File: config.mk
export PLATFORM = ihp-sg13g2
export DESIGN_NAME = axis_fifo_flat
export DESIGN_NICKNAME = d
export VERILOG_FILES = /design/src/rtl/axis_pkg.sv /design/src/rtl/axis_if.sv /design/src/rtl/axis_fifo_mem.sv /design/src/rtl/axis_fifo.sv /design/src/flat_wrapper.sv
export SDC_FILE = /design/constraint.sdc
export NUM_CORES = 1
export LEC_CHECK = 0
export BUFFER_PORTS_ARGS = -buffer_cell sg13g2_buf_2
export CORE_MARGIN = 35
export CORE_UTILIZATION = 65
export DETAILED_ROUTE_END_ITERATION = 6
export HOLD_SLACK_MARGIN = 0.06
export PLACE_DENSITY = 0.87
export SYNTH_ARGS = -nofsm -noshare
export SYNTH_HDL_FRONTEND = slang
export SYNTH_SLANG_ARGS = --single-unit
File: constraint.sdc
create_clock -name clk -period 3.2 [get_ports clk]
set_input_delay 0.16 -clock clk [delete_from_list [all_inputs] [get_ports clk]]
set_output_delay 0.16 -clock clk [all_outputs]
set_load 0.01 [all_outputs]
File: src/rtl/axis_pkg.sv
// Shared helpers for the AXI-stream FIFO: pointer sizing and depth legality.
// Optional output register is selected with AXIS_FIFO_OUTPUT_REG_EN in axis_fifo.
package axis_pkg;

  // Pointer carries one extra wrap bit above the address bits.
  function automatic int ptr_width(input int depth);
    return $clog2(depth) + 1;
  endfunction

  function automatic bit is_pow2(input int depth);
    return (depth > 0) && ((depth & (depth - 1)) == 0);
  endfunction

endpackage

File: src/rtl/axis_if.sv
// AXI-stream channel: valid/ready/data of a parameterised word type.
// A word transfers on a rising edge where valid and ready are both high; once raised,
// valid holds (with data stable) until that transfer, and ready may wait on valid.
interface axis_if #(
  parameter type data_t = logic [7:0]
);
  logic  valid;
  logic  ready;
  data_t data;

  modport master (output valid, output data, input ready);
  modport slave  (input valid, input data, output ready);
endinterface

File: src/rtl/axis_fifo_mem.sv
// Simple dual-port RAM: synchronous write, asynchronous read, no reset on contents.
module axis_fifo_mem #(
  parameter type data_t = logic [7:0],
  parameter int  DEPTH  = 16,
  localparam int AW     = $clog2(DEPTH)
) (
  input  logic          clk_i,
  input  logic          we_i,
  input  logic [AW-1:0] waddr_i,
  input  data_t         wdata_i,
  input  logic [AW-1:0] raddr_i,
  output data_t         rdata_o
);

  data_t mem_q [DEPTH];

  always_ff @(posedge clk_i) begin
    if (we_i) mem_q[waddr_i] <= wdata_i;
  end

  assign rdata_o = mem_q[raddr_i];

endmodule

File: src/rtl/axis_fifo.sv
// Single-clock AXI-stream FIFO with fill level. Define AXIS_FIFO_OUTPUT_REG_EN to add a
// registered output stage (latency 2, capacity DEPTH+1); default is async-read output.
module axis_fifo
  import axis_pkg::*;
#(
  parameter int  DEPTH   = 16,
  parameter int  LEVEL_W = $clog2(DEPTH + 2),
  parameter type data_t  = logic [7:0]
) (
  input  logic               clk,
  input  logic               rst,
  axis_if.slave              in,
  axis_if.master             out,
  output logic [LEVEL_W-1:0] level,
  output logic               empty,
  output logic               full
);

  localparam int PW = ptr_width(DEPTH);
  localparam int AW = PW - 1;

  if (!(is_pow2(DEPTH) && DEPTH >= 2)) begin : g_depth_check
    $error("axis_fifo: DEPTH must be a power of two and at least 2");
  end

  logic [PW-1:0]      wr_ptr_q, wr_ptr_d;
  logic [PW-1:0]      rd_ptr_q, rd_ptr_d;
  logic [LEVEL_W-1:0] level_q, level_d;
  logic               mem_empty, mem_full;
  logic               accept, rel, mem_pop;
  data_t              rd_data;

  assign mem_empty = (wr_ptr_q == rd_ptr_q);
  assign mem_full  = (wr_ptr_q[AW-1:0] == rd_ptr_q[AW-1:0]) && (wr_ptr_q[AW] != rd_ptr_q[AW]);

  assign in.ready  = ~mem_full & ~rst;
  assign accept    = in.valid & in.ready;

  axis_fifo_mem #(.data_t(data_t), .DEPTH(DEPTH)) u_mem (
    .clk_i   (clk),
    .we_i    (accept),
    .waddr_i (wr_ptr_q[AW-1:0]),
    .wdata_i (in.data),
    .raddr_i (rd_ptr_q[AW-1:0]),
    .rdata_o (rd_data)
  );

`ifdef AXIS_FIFO_OUTPUT_REG_EN
  logic  ovalid_q, ovalid_d;
  data_t odata_q, odata_d;

  // Refill the output register whenever it is empty or being drained this cycle.
  assign mem_pop   = ~mem_empty & (~ovalid_q | out.ready);
  assign rel       = ovalid_q & out.ready;
  assign ovalid_d  = mem_pop ? 1'b1 : (rel ? 1'b0 : ovalid_q);
  assign odata_d   = mem_pop ? rd_data : odata_q;
  assign out.valid = ovalid_q;
  assign out.data  = odata_q;

  always_ff @(posedge clk or posedge rst) begin
    if (rst) begin
      ovalid_q <= 1'b0;
      odata_q  <= '0;
    end else begin
      ovalid_q <= ovalid_d;
      odata_q  <= odata_d;
    end
  end
`else
  assign mem_pop   = ~mem_empty & out.ready;
  assign rel       = mem_pop;
  assign out.valid = ~mem_empty;
  assign out.data  = rd_data;
`endif

  assign wr_ptr_d = wr_ptr_q + PW'(accept);
  assign rd_ptr_d = rd_ptr_q + PW'(mem_pop);

  always_comb begin
    level_d = level_q;
    case ({accept, rel})
      2'b10:   level_d = level_q + LEVEL_W'(1);
      2'b01:   level_d = level_q - LEVEL_W'(1);
      default: level_d = level_q;
    endcase
  end

  always_ff @(posedge clk or posedge rst) begin
    if (rst) begin
      wr_ptr_q <= '0;
      rd_ptr_q <= '0;
      level_q  <= '0;
    end else begin
      wr_ptr_q <= wr_ptr_d;
      rd_ptr_q <= rd_ptr_d;
      level_q  <= level_d;
    end
  end

  assign level = level_q;
  assign empty = (level_q == '0);
  assign full  = mem_full;

endmodule

File: src/flat_wrapper.sv
// flat-port wrapper written by rule: the top's interface ports become plain ports
module axis_fifo_flat import axis_pkg::*;
#(
  parameter int  DEPTH   = 16,
  parameter int  LEVEL_W = $clog2(DEPTH + 2),
  parameter type data_t  = logic [7:0]
)
  (clk, rst, level, empty, full, in_valid, in_data, in_ready, out_valid, out_data, out_ready);
  axis_if #(.data_t(data_t)) in_i ();
  axis_if #(.data_t(data_t)) out_i ();
  input  logic clk;
  input  logic rst;
  output logic [LEVEL_W-1:0] level;
  output logic empty;
  output logic full;
  input wire logic [$bits(in_i.valid)-1:0] in_valid;
  input wire logic [$bits(in_i.data)-1:0] in_data;
  output wire logic [$bits(in_i.ready)-1:0] in_ready;
  output wire logic [$bits(out_i.valid)-1:0] out_valid;
  output wire logic [$bits(out_i.data)-1:0] out_data;
  input wire logic [$bits(out_i.ready)-1:0] out_ready;
  assign in_i.valid = in_valid;
  assign in_i.data = in_data;
  assign in_ready = in_i.ready;
  assign out_valid = out_i.valid;
  assign out_data = out_i.data;
  assign out_i.ready = out_ready;
  axis_fifo #(.DEPTH(DEPTH), .LEVEL_W(LEVEL_W), .data_t(data_t)) u_core (.clk(clk), .rst(rst), .in(in_i), .out(out_i), .level(level), .empty(empty), .full(full));
endmodule
==> flow_summary.ini, run 1 <==
[clocking]
clk_latency_ps = 370
cts_tree = done
path_clk_slew_ps = 30
clock_sinks = 143
cts_buffer_depth = 3
cts.htree.levels = 5
cts_buffers = 49
clockRootBuffer = buf_8
cts_resized = 0

[logic_synthesis]
syn_inst = 453
synth_area_leader_cell = dfrbpq_1
synth_common_cells = dfrbpq_1 (143), mux2_1 (133), mux4_1 (40)
seq_area_frac_synth_pct = 55.2
avgSynthCellArea_sq_um = 28.0
synth.distinct_cells = 33
ys_warn_count = 1
ys_ff_latch = 143
synth_most_common_cell = dfrbpq_1
yosysTopAreaCellShare_pct = 55.2
synth_area_sq_um = 12700
synth_area_leaders = dfrbpq_1 (55%), mux2_1 (19%), mux4_1 (12%)
ys.flop_type = dfrbpq_1

[global_routing]
grt_pass1_wl_mm = 34.3
grt_use_total_pct = 6.84
overflow = 0
grt_pass1_vias = 4595
antenna_found_initial = 0
grt_max_degree = 17
grtUsagemetal3_pct = 11.1
grt_busiest_layer = Metal2
use_metal2_pct = 16.6
grt.metal4_usage_pct = 0.243

[setup_path]
regToRegStartpoint = u_core.rd_ptr_q[3]$_DFF_PP0_
crit_cells = 5
crit_start = u_core.rd_ptr_q[2]$_DFF_PP0_
cp-end-kind = output pin
ff2ff_path_depth = 6
reg2reg_to = u_core.u_mem.mem_q[3][6]$_DFFE_PP_
crit_path_start_kind = flop
cpPeakStageDelay_ps = 320
cp_top_family = buffers and inverters
path_buf_inv = 3
worstPathMaxFanout = 8
endpoint = out_data[2]
criticalPathCategory = reg -> out
required_ps = 3040
r2r_slack_ps = 1190
crit_chain = buf_1 -> buf_1 -> mux4_1 -> mux4_1 -> buf_2
arrival_ps = 1940
crit_path_top_delay_cell = buf_1

[detailed_routing]
vias = 4254
drt-metal2-wl_mm = 12.1
drt_drc_violations_left = 0
first_pass_iters = 4
wl_per_cell_um = 34.2
wl_metal3_mm = 9.99
dr_wl_metal4_um = 731
postRouteAntennaNets = 0
wirelength_mm = 22.8
drtIter0Drc = 181
via_per_inst = 6.38

[sta]
timing.fmax_mhz = 475
slew_headroom_pct = 67.3
drv_slew = 0
drv_fanout = 1
finalSetupViolCount = 0
finalCritPeriodShare_pct = 65.8
rsz0062_at_grt = false
fin_crit_ps = 2100
fin_hold_ws_ps = 165
worstMarginPinSlew_ps = 820
setup_tns_ps = 0
hold_viol = 0
fin_skew_ps = 5.10

[layout]
syn2layout_area_growth_pct = 19.0
layout-drive-gt1-share_pct = 13.2
fin_nets = 666
diodes = 0
fillers = 602
ff_latch_area_sq_um = 7010
multi_input_area_sq_um = 4910

[floorplanning]
initial_core_util_pct = 66.8
die_h_um = 210
core_area_sq_um = 19000
die_w_um = 210
die_area_sq_um = 44000
fp-row-count = 36
nWellTaps = 0
io-pin-count = 29

[power]
report.power.total_w = 0.00812
p_per_area_nw_per_um2 = 537
ir_drop_v = 0.00472
p_leak_nw = 381

[placed_design]
gp_congestion = 0.497
portBuffers = 28
dp_hpwl_mm = 15.0

[worst_hold_path]
hold_class = in -> reg

[run]
cap_viol_max_count = 0

[status]
violations = fanout limit
status = finished, violations left
[timing repair]
action                                 4_1_cts  5_1_grt
endpoints found under the hold margin       24        0
hold buffers                                 9        0
setup buffers                                0        0
[layout make-up]
class	instances	area share [%]
Sequential cell	143	46.4
Multi-Input combinational cell	255	32.5
Clock buffer	49	9.95
Tie cell	128	6.15
Timing Repair Buffer	75	4.48
Clock inverter	15	0.540
Inverter	2	0.0720
[where the power goes]
part           total (W)  switching [W]  internal, W
Sequential       0.00399       0.000397      0.00359
Combinational    0.00200       0.000766      0.00124
Clock            0.00213       0.000637      0.00149
[per-stage QoR]
step	area [sq um]	setup slack [ps]	cells	utilization, %
finish	15100	1100	667	79.5
global route	15100	1010	667	79.5
floorplan	13600	1810	580	-
CTS	15100	1080	667	79.5
global placement	13400	1350	594	70.4
detailed placement	13400	1260	594	70.4
[per-layer routing]
layer / up-vias / part of all wire, %
Metal4: 3 / 3.2
Metal1: 2096 / -
Metal3: 101 / 44
Metal5: - / 0.17
Metal2: 2054 / 53
[worst min-delay path by stage]
stage,startpoint,end,slack (ps),depth (start not counted)
floorplan,u_core.wr_ptr_q[4]$_DFF_PP0_,u_core.wr_ptr_q[4]$_DFF_PP0_,280,1
global placement,u_core.level[4]$_DFFE_PP0P_,u_core.level[4]$_DFFE_PP0P_,280,1
detailed placement,u_core.level[4]$_DFFE_PP0P_,u_core.level[4]$_DFFE_PP0P_,300,1
CTS,in_valid,u_core.wr_ptr_q[1]$_DFF_PP0_,150,5
global route,in_valid,u_core.wr_ptr_q[1]$_DFF_PP0_,170,5
finish,in_valid,u_core.wr_ptr_q[1]$_DFF_PP0_,170,5
[cells by family after synthesis]
group / share of synthesized area (%)
mux: 31.0
simple gates: 4.59
other cells: 0.0571
compound gates: 0.642
flops: 55.2
buf+inv: 6.16
xor+xnor: 2.40
[state kept, by name, indices dropped and copies added, names as in the netlist]
name / flops
u_core.u_mem.mem_q: 128
u_core.level: 5
u_core.rd_ptr_q: 5
u_core.wr_ptr_q: 5
[cells in the final DEF (no fill, tap or decap), types with 4 or more instances in the layout]
master         synthesis  routed
dfrbpq_1             143     143
mux2_1               133     133
tiehi                  1     128
mux4_1                40      40
buf_1                 24      38
buf_8                 16      33
buf_2                  3      28
inv_1                  2      17
buf_16                 2      16
xnor2_1               11      11
xor2_1                10      10
dlygate4sd3_1          0       9
nand2_1                8       8
nor3_2                 8       8
nor3_1                 6       6
nor2_1                 4       4
nand2b_1               4       4
[worst reg2reg max path: cells and delay by family, from the launching register on]
kind	cells	stage delay [ps]
multiplexers	1	230
flip-flops	1	350
XOR/XNOR	1	170
AND/OR/NAND/NOR	2	630
AO/OA/AOI/OAI	1	290
buffers and inverters	1	240
No activity file was read; power rests on OpenSTA's default activity.
==> run 2, diff against run 1 <==
--- a/config.mk
+++ b/config.mk
@@ -7,10 +7,10 @@
 export LEC_CHECK = 0
 export BUFFER_PORTS_ARGS = -buffer_cell sg13g2_buf_2
 export CORE_MARGIN = 35
-export CORE_UTILIZATION = 65
+export CORE_UTILIZATION = 55
 export DETAILED_ROUTE_END_ITERATION = 6
 export HOLD_SLACK_MARGIN = 0.06
-export PLACE_DENSITY = 0.87
+export PLACE_DENSITY = 0.78
 export SYNTH_ARGS = -nofsm -noshare
 export SYNTH_HDL_FRONTEND = slang
 export SYNTH_SLANG_ARGS = --single-unit
==> constraint.sdc (replaced) <==
create_clock -name clk -period 1.7 [get_ports clk]
set_input_delay 0.085 -clock clk [delete_from_list [all_inputs] [get_ports clk]]
set_output_delay 0.085 -clock clk [all_outputs]
set_load 0.01 [all_outputs]
==> flow_summary.ini, run 2 (synthesis gave the netlist of run 1 again) <==
[layout]
syn2layout_area_growth_pct = 20.9
multi_input_area_sq_um = 4910
largest-register = u_core.u_mem.mem_q
fin_nets = 690
ff_latch_area_sq_um = 7010
mostFrequentLayoutCells = dfrbpq_1 (142), mux2_1 (133), tiehi (128), buf_2 (49), mux4_1 (40)
final_area_sq_um = 15400
fillers = 948
diodes = 0
layout-drive-gt1-share_pct = 16.5
final_common_cell = dfrbpq_1
largest_reg_flops = 128

[power]
report.power.total_w = 0.0153
ir_drop_v = 0.0143
p_leak_nw = 562
p_per_area_nw_per_um2 = 995

[sta]
worstMarginPinSlew_ps = 317
drv_fanout = 1
drv_slew = 0
timing.fmax_mhz = 619
fin_hold_ws_ps = 78.4
setup_tns_ps = 0
finalCritPeriodShare_pct = 95.1
fin_skew_ps = 15.1
setup_slack_ps = 84.0
slew_headroom_pct = 87.4
fin_crit_ps = 1620
rsz0062_at_grt = false
finalSetupViolCount = 0
hold_viol = 0

[detailed_routing]
drtIter0Drc = 192
wl_metal3_mm = 9.95
postRouteAntennaNets = 0
first_pass_iters = 4
drt_drc_violations_left = 0
drt-metal2-wl_mm = 11.7
vias = 4202
via_per_inst = 6.08
wirelength_mm = 22.3
wl_per_cell_um = 32.3
dr_wl_metal4_um = 674

[floorplanning]
die_w_um = 222
io-pin-count = 29
die_h_um = 222
nWellTaps = 0
initial_core_util_pct = 56.8
die_area_sq_um = 49300
core_area_sq_um = 22400
fp-row-count = 39

[setup_path]
arrival_ps = 1530
criticalPathCategory = reg -> out
worstPathMaxFanout = 8
required_ps = 1620
crit_path_start_kind = flop
crit_start = u_core.rd_ptr_q[2]$_DFF_PP0_
cp-end-kind = output pin
regToRegStartpoint = u_core.rd_ptr_q[0]$_DFF_PP0_

[clocking]
clock_sinks = 143
clockRootBuffer = buf_8
cts_buffer_depth = 3
cts_tree = done
path_clk_slew_ps = 30
cts.htree.levels = 5
cts_buffers = 49
clk_latency_ps = 380

[global_routing]
overflow = 0
antenna_found_initial = 0
grt_max_degree = 17
grt_use_total_pct = 6.14
grt_pass1_vias = 4541
grt_pass1_wl_mm = 33.6

[placed_design]
pre_cts_slack_ps = 183
gp_congestion = 0.507
dp_hpwl_mm = 16.0
portBuffers = 28
post_dp_cell_area_sq_um = 13600

[worst_hold_path]
hold_class = in -> reg
min-delay-start = in_valid

[status]
violations = fanout limit
status = finished, violations left

[run]
cap_viol_max_count = 0
[run 2: changes by cell type in the layout (fill, tap and decap cells not counted)]
| cell | before | now |
|---|---|---|
| buf_2 | 28 | 49 |
| dfrbpq_1 | 143 | 142 |
| buf_8 | 33 | 34 |
| buf_4 | 0 | 3 |
| dfrbpq_2 | 0 | 1 |
| dlygate4sd3_1 | 9 | 8 |
[run 2: path summary, 6_finish.rpt]
| kind | slack (ps) | cells after the start | end |
|---|---|---|---|
| max in group asynchronous | 1210 | 4 | u_core.level[1]$_DFFE_PP0P_ |
| max reg2reg | 170 | 8 | u_core.u_mem.mem_q[11][3]$_DFFE_PP_ |
| min in group asynchronous | 190 | 3 | u_core.level[4]$_DFFE_PP0P_ |
| min reg2reg | 310 | 1 | u_core.level[3]$_DFFE_PP0P_ |
| max | 80 | 6 | out_data[4] |
| min | 80 | 5 | u_core.wr_ptr_q[1]$_DFF_PP0_ |
[run 2: layer usage]
metal	global-route usage, %	up-vias	share of wire (%)
Metal5	0	-	0
Metal4	0.150	0	3.0
Metal3	10.0	91	45
Metal2	14.9	1961	52
Metal1	-	2150	-
[run 2: report_power, final]
| group | internal (W) | switching [W] |
|---|---|---|
| registers | 0.00676 | 0.000661 |
| clock network | 0.00281 | 0.00122 |
| logic | 0.00238 | 0.00145 |
[run 2: layout make-up]
type / instances / area share, %
Sequential cell: 143 / 45.6
Multi-Input combinational cell: 255 / 31.9
Clock buffer: 49 / 9.79
Tie cell: 128 / 6.05
Timing Repair Buffer: 99 / 5.98
Clock inverter: 15 / 0.532
Inverter: 2 / 0.0709
[run 2: critical path: stages, from the launching register on]
cell	delay, ps
dfrbpq_2	260
buf_1	150
buf_4	170
buf_2	130
mux4_1	160
mux4_1	200
buf_2	90
[run 2: per-stage QoR]
| stage | cells | utilization [%] |
|---|---|---|
| 2_1_floorplan | 580 | - |
| 3_3_place_gp | 620 | 60.9 |
| 3_5_place_dp | 620 | 60.9 |
| 4_1_cts | 690 | 68.6 |
| 5_1_grt | 691 | 68.7 |
| 6_report | 691 | 68.7 |
[run 2: timing repair]
| item | CTS | global route |
|---|---|---|
| hold buffers | 7 | 1 |
| hold endpoints to repair | 21 | 6 |
| gates resized for setup | 10 | 3 |
| setup endpoints to repair | 8 | 5 |
| setup buffers | 0 | 0 |
==> run 3, diff against run 2 <==
--- a/config.mk
+++ b/config.mk
@@ -9,8 +9,8 @@
 export CORE_MARGIN = 35
 export CORE_UTILIZATION = 55
 export DETAILED_ROUTE_END_ITERATION = 6
-export HOLD_SLACK_MARGIN = 0.06
-export PLACE_DENSITY = 0.78
+export HOLD_SLACK_MARGIN = 0.1
+export PLACE_DENSITY_LB_ADDON = 0.15
 export SYNTH_ARGS = -nofsm -noshare
 export SYNTH_HDL_FRONTEND = slang
 export SYNTH_SLANG_ARGS = --single-unit
==> flow_summary.ini, run 3 (synthesis gave the netlist of run 1 again) <==
[power]
ir_drop_v = 0.0204
p_switching_w = 0.00328
combPwrFrac_pct = 25.3
p_leak_nw = 559
clkPwrFrac_pct = 26.4
p_int_w = 0.0120
p_seq_share_pct = 48.3
swShare_pct = 21.5
p_per_area_nw_per_um2 = 991

[clocking]
path_clk_slew_ps = 30
cts_buffers = 49
cts_buffer_depth = 3
clk_latency_ps = 370
clockRootBuffer = buf_8
cts_tree = done
cts.htree.levels = 5
clock_sinks = 143
postCtsSetupRepairBufs = 0

[global_routing]
grt_use_total_pct = 5.84
overflow = 0
grt_pass1_wl_mm = 32.3
grt_pass1_vias = 4477
antenna_found_initial = 0
grt_max_degree = 17

[floorplanning]
die_h_um = 222
die_w_um = 222
initial_core_util_pct = 56.8
die_area_sq_um = 49300
io-pin-count = 29
fp-row-count = 39
core_area_sq_um = 22400
nWellTaps = 0

[setup_path]
worstPathMaxFanout = 8
crit_path_start_kind = flop
arrival_ps = 1540
required_ps = 1620
reg2reg_to = u_core.u_mem.mem_q[3][5]$_DFFE_PP_
criticalPathCategory = reg -> out
regToRegStartpoint = u_core.wr_ptr_q[3]$_DFF_PP0_
endpoint = out_data[2]
crit_start = u_core.rd_ptr_q[2]$_DFF_PP0_
cp-end-kind = output pin
ff2ff_path_depth = 6
r2r_slack_ps = 150

[layout]
largest_reg_flops = 128
layout-drive-gt1-share_pct = 15.5
fin_nets = 690
diodes = 0
final_common_cell = dfrbpq_1
final_cell_count_no_fill = 691
mostFrequentLayoutCells = dfrbpq_1 (142), mux2_1 (133), tiehi (128), buf_1 (42), mux4_1 (40)
largest-register = u_core.u_mem.mem_q
syn2layout_area_growth_pct = 21.5

[detailed_routing]
via_per_inst = 5.97
drtIter0Drc = 130
wirelength_mm = 21.1
drt_drc_violations_left = 0
vias = 4124
first_pass_iters = 4
wl_per_cell_um = 30.5
postRouteAntennaNets = 0

[placed_design]
dp_hpwl_mm = 15.1
pre_cts_slack_ps = 104
place_inst = 616
portBuffers = 28
gp_congestion = 0.486

[sta]
fin_crit_ps = 1620
rsz0062_at_grt = false
timing.fmax_mhz = 617
setup_slack_ps = 79.7
drv_slew = 0
drv_fanout = 1
worstMarginPinSlew_ps = 468
fin_skew_ps = 5.68
finalCritPeriodShare_pct = 95.3
slew_headroom_pct = 81.3
setup_tns_ps = 0
finalSetupViolCount = 0
hold_viol = 0

[status]
violations = fanout limit
status = finished, violations left

[worst_hold_path]
hold_class = reg -> reg
min-delay-start = u_core.level[3]$_DFFE_PP0P_

[run]
cap_viol_max_count = 0
-- run 3: timing repair --
action / in CTS / in global routing
gates resized for setup: 13 / 4
endpoints found under the setup margin: 8 / 4
endpoints found under the hold margin: 81 / 0
hold buffers: 11 / 0
-- run 3: cell type report --
| cell class | count | area (sq um) |
|---|---|---|
| repair buffers | 99 | 991 |
| clock inverters | 15 | 81.6 |
| clock buffers | 49 | 1500 |
| inverters | 2 | 10.9 |
| flip-flops and latches | 143 | 7010 |
| multi-input cells | 255 | 4910 |
| tie cells | 128 | 929 |
| fillers | 943 | 6930 |
-- run 3: how the worst min path moves through the flow --
stage | cells after the start | to
6_report | 1 | u_core.level[3]$_DFFE_PP0P_
2_1_floorplan | 1 | in_ready
5_1_grt | 3 | u_core.u_mem.mem_q[5][3]$_DFFE_PP_
3_5_place_dp | 1 | u_core.level[3]$_DFFE_PP0P_
4_1_cts | 3 | u_core.u_mem.mem_q[4][1]$_DFFE_PP_
3_3_place_gp | 1 | u_core.level[4]$_DFFE_PP0P_
-- run 3: layer usage --
layer   track usage, %  wire (um)  up-vias
Metal5               0          0        -
Metal4               0        229        0
Metal3            9.67       9720       46
Metal2            14.2      11100     1932
Metal1               -          -     2146
-- run 3: metrics by stage --
step / total power, W / instance area [sq um] / hold WS (ps) / utilization (%)
after floorplan: 0.0104 / 13600 / 208 / -
after global placement: 0.0111 / 13600 / 283 / 60.8
after CTS: 0.0154 / 15400 / 282 / 68.9
final: 0.0153 / 15400 / 298 / 69.0
after detailed placement: 0.0112 / 13600 / 294 / 60.8
after global routing: 0.0159 / 15400 / 291 / 69.0
-- run 3: worst max-delay path, stage by stage (launching register included) --
cell and delay, ps:
dfrbpq_1 220, buf_8 120, buf_2 210, mux4_1 300, mux4_1 210, buf_2 100
-- run 3: power by group through the flow --
stage	logic, W	registers (W)	clock network, W
2_1_floorplan	0.00318	0.00717	0
3_3_place_gp	0.00378	0.00736	0
3_5_place_dp	0.00381	0.00742	0
4_1_cts	0.00392	0.00739	0.00407
5_1_grt	0.00416	0.00751	0.00423
6_report	0.00387	0.00739	0.00403
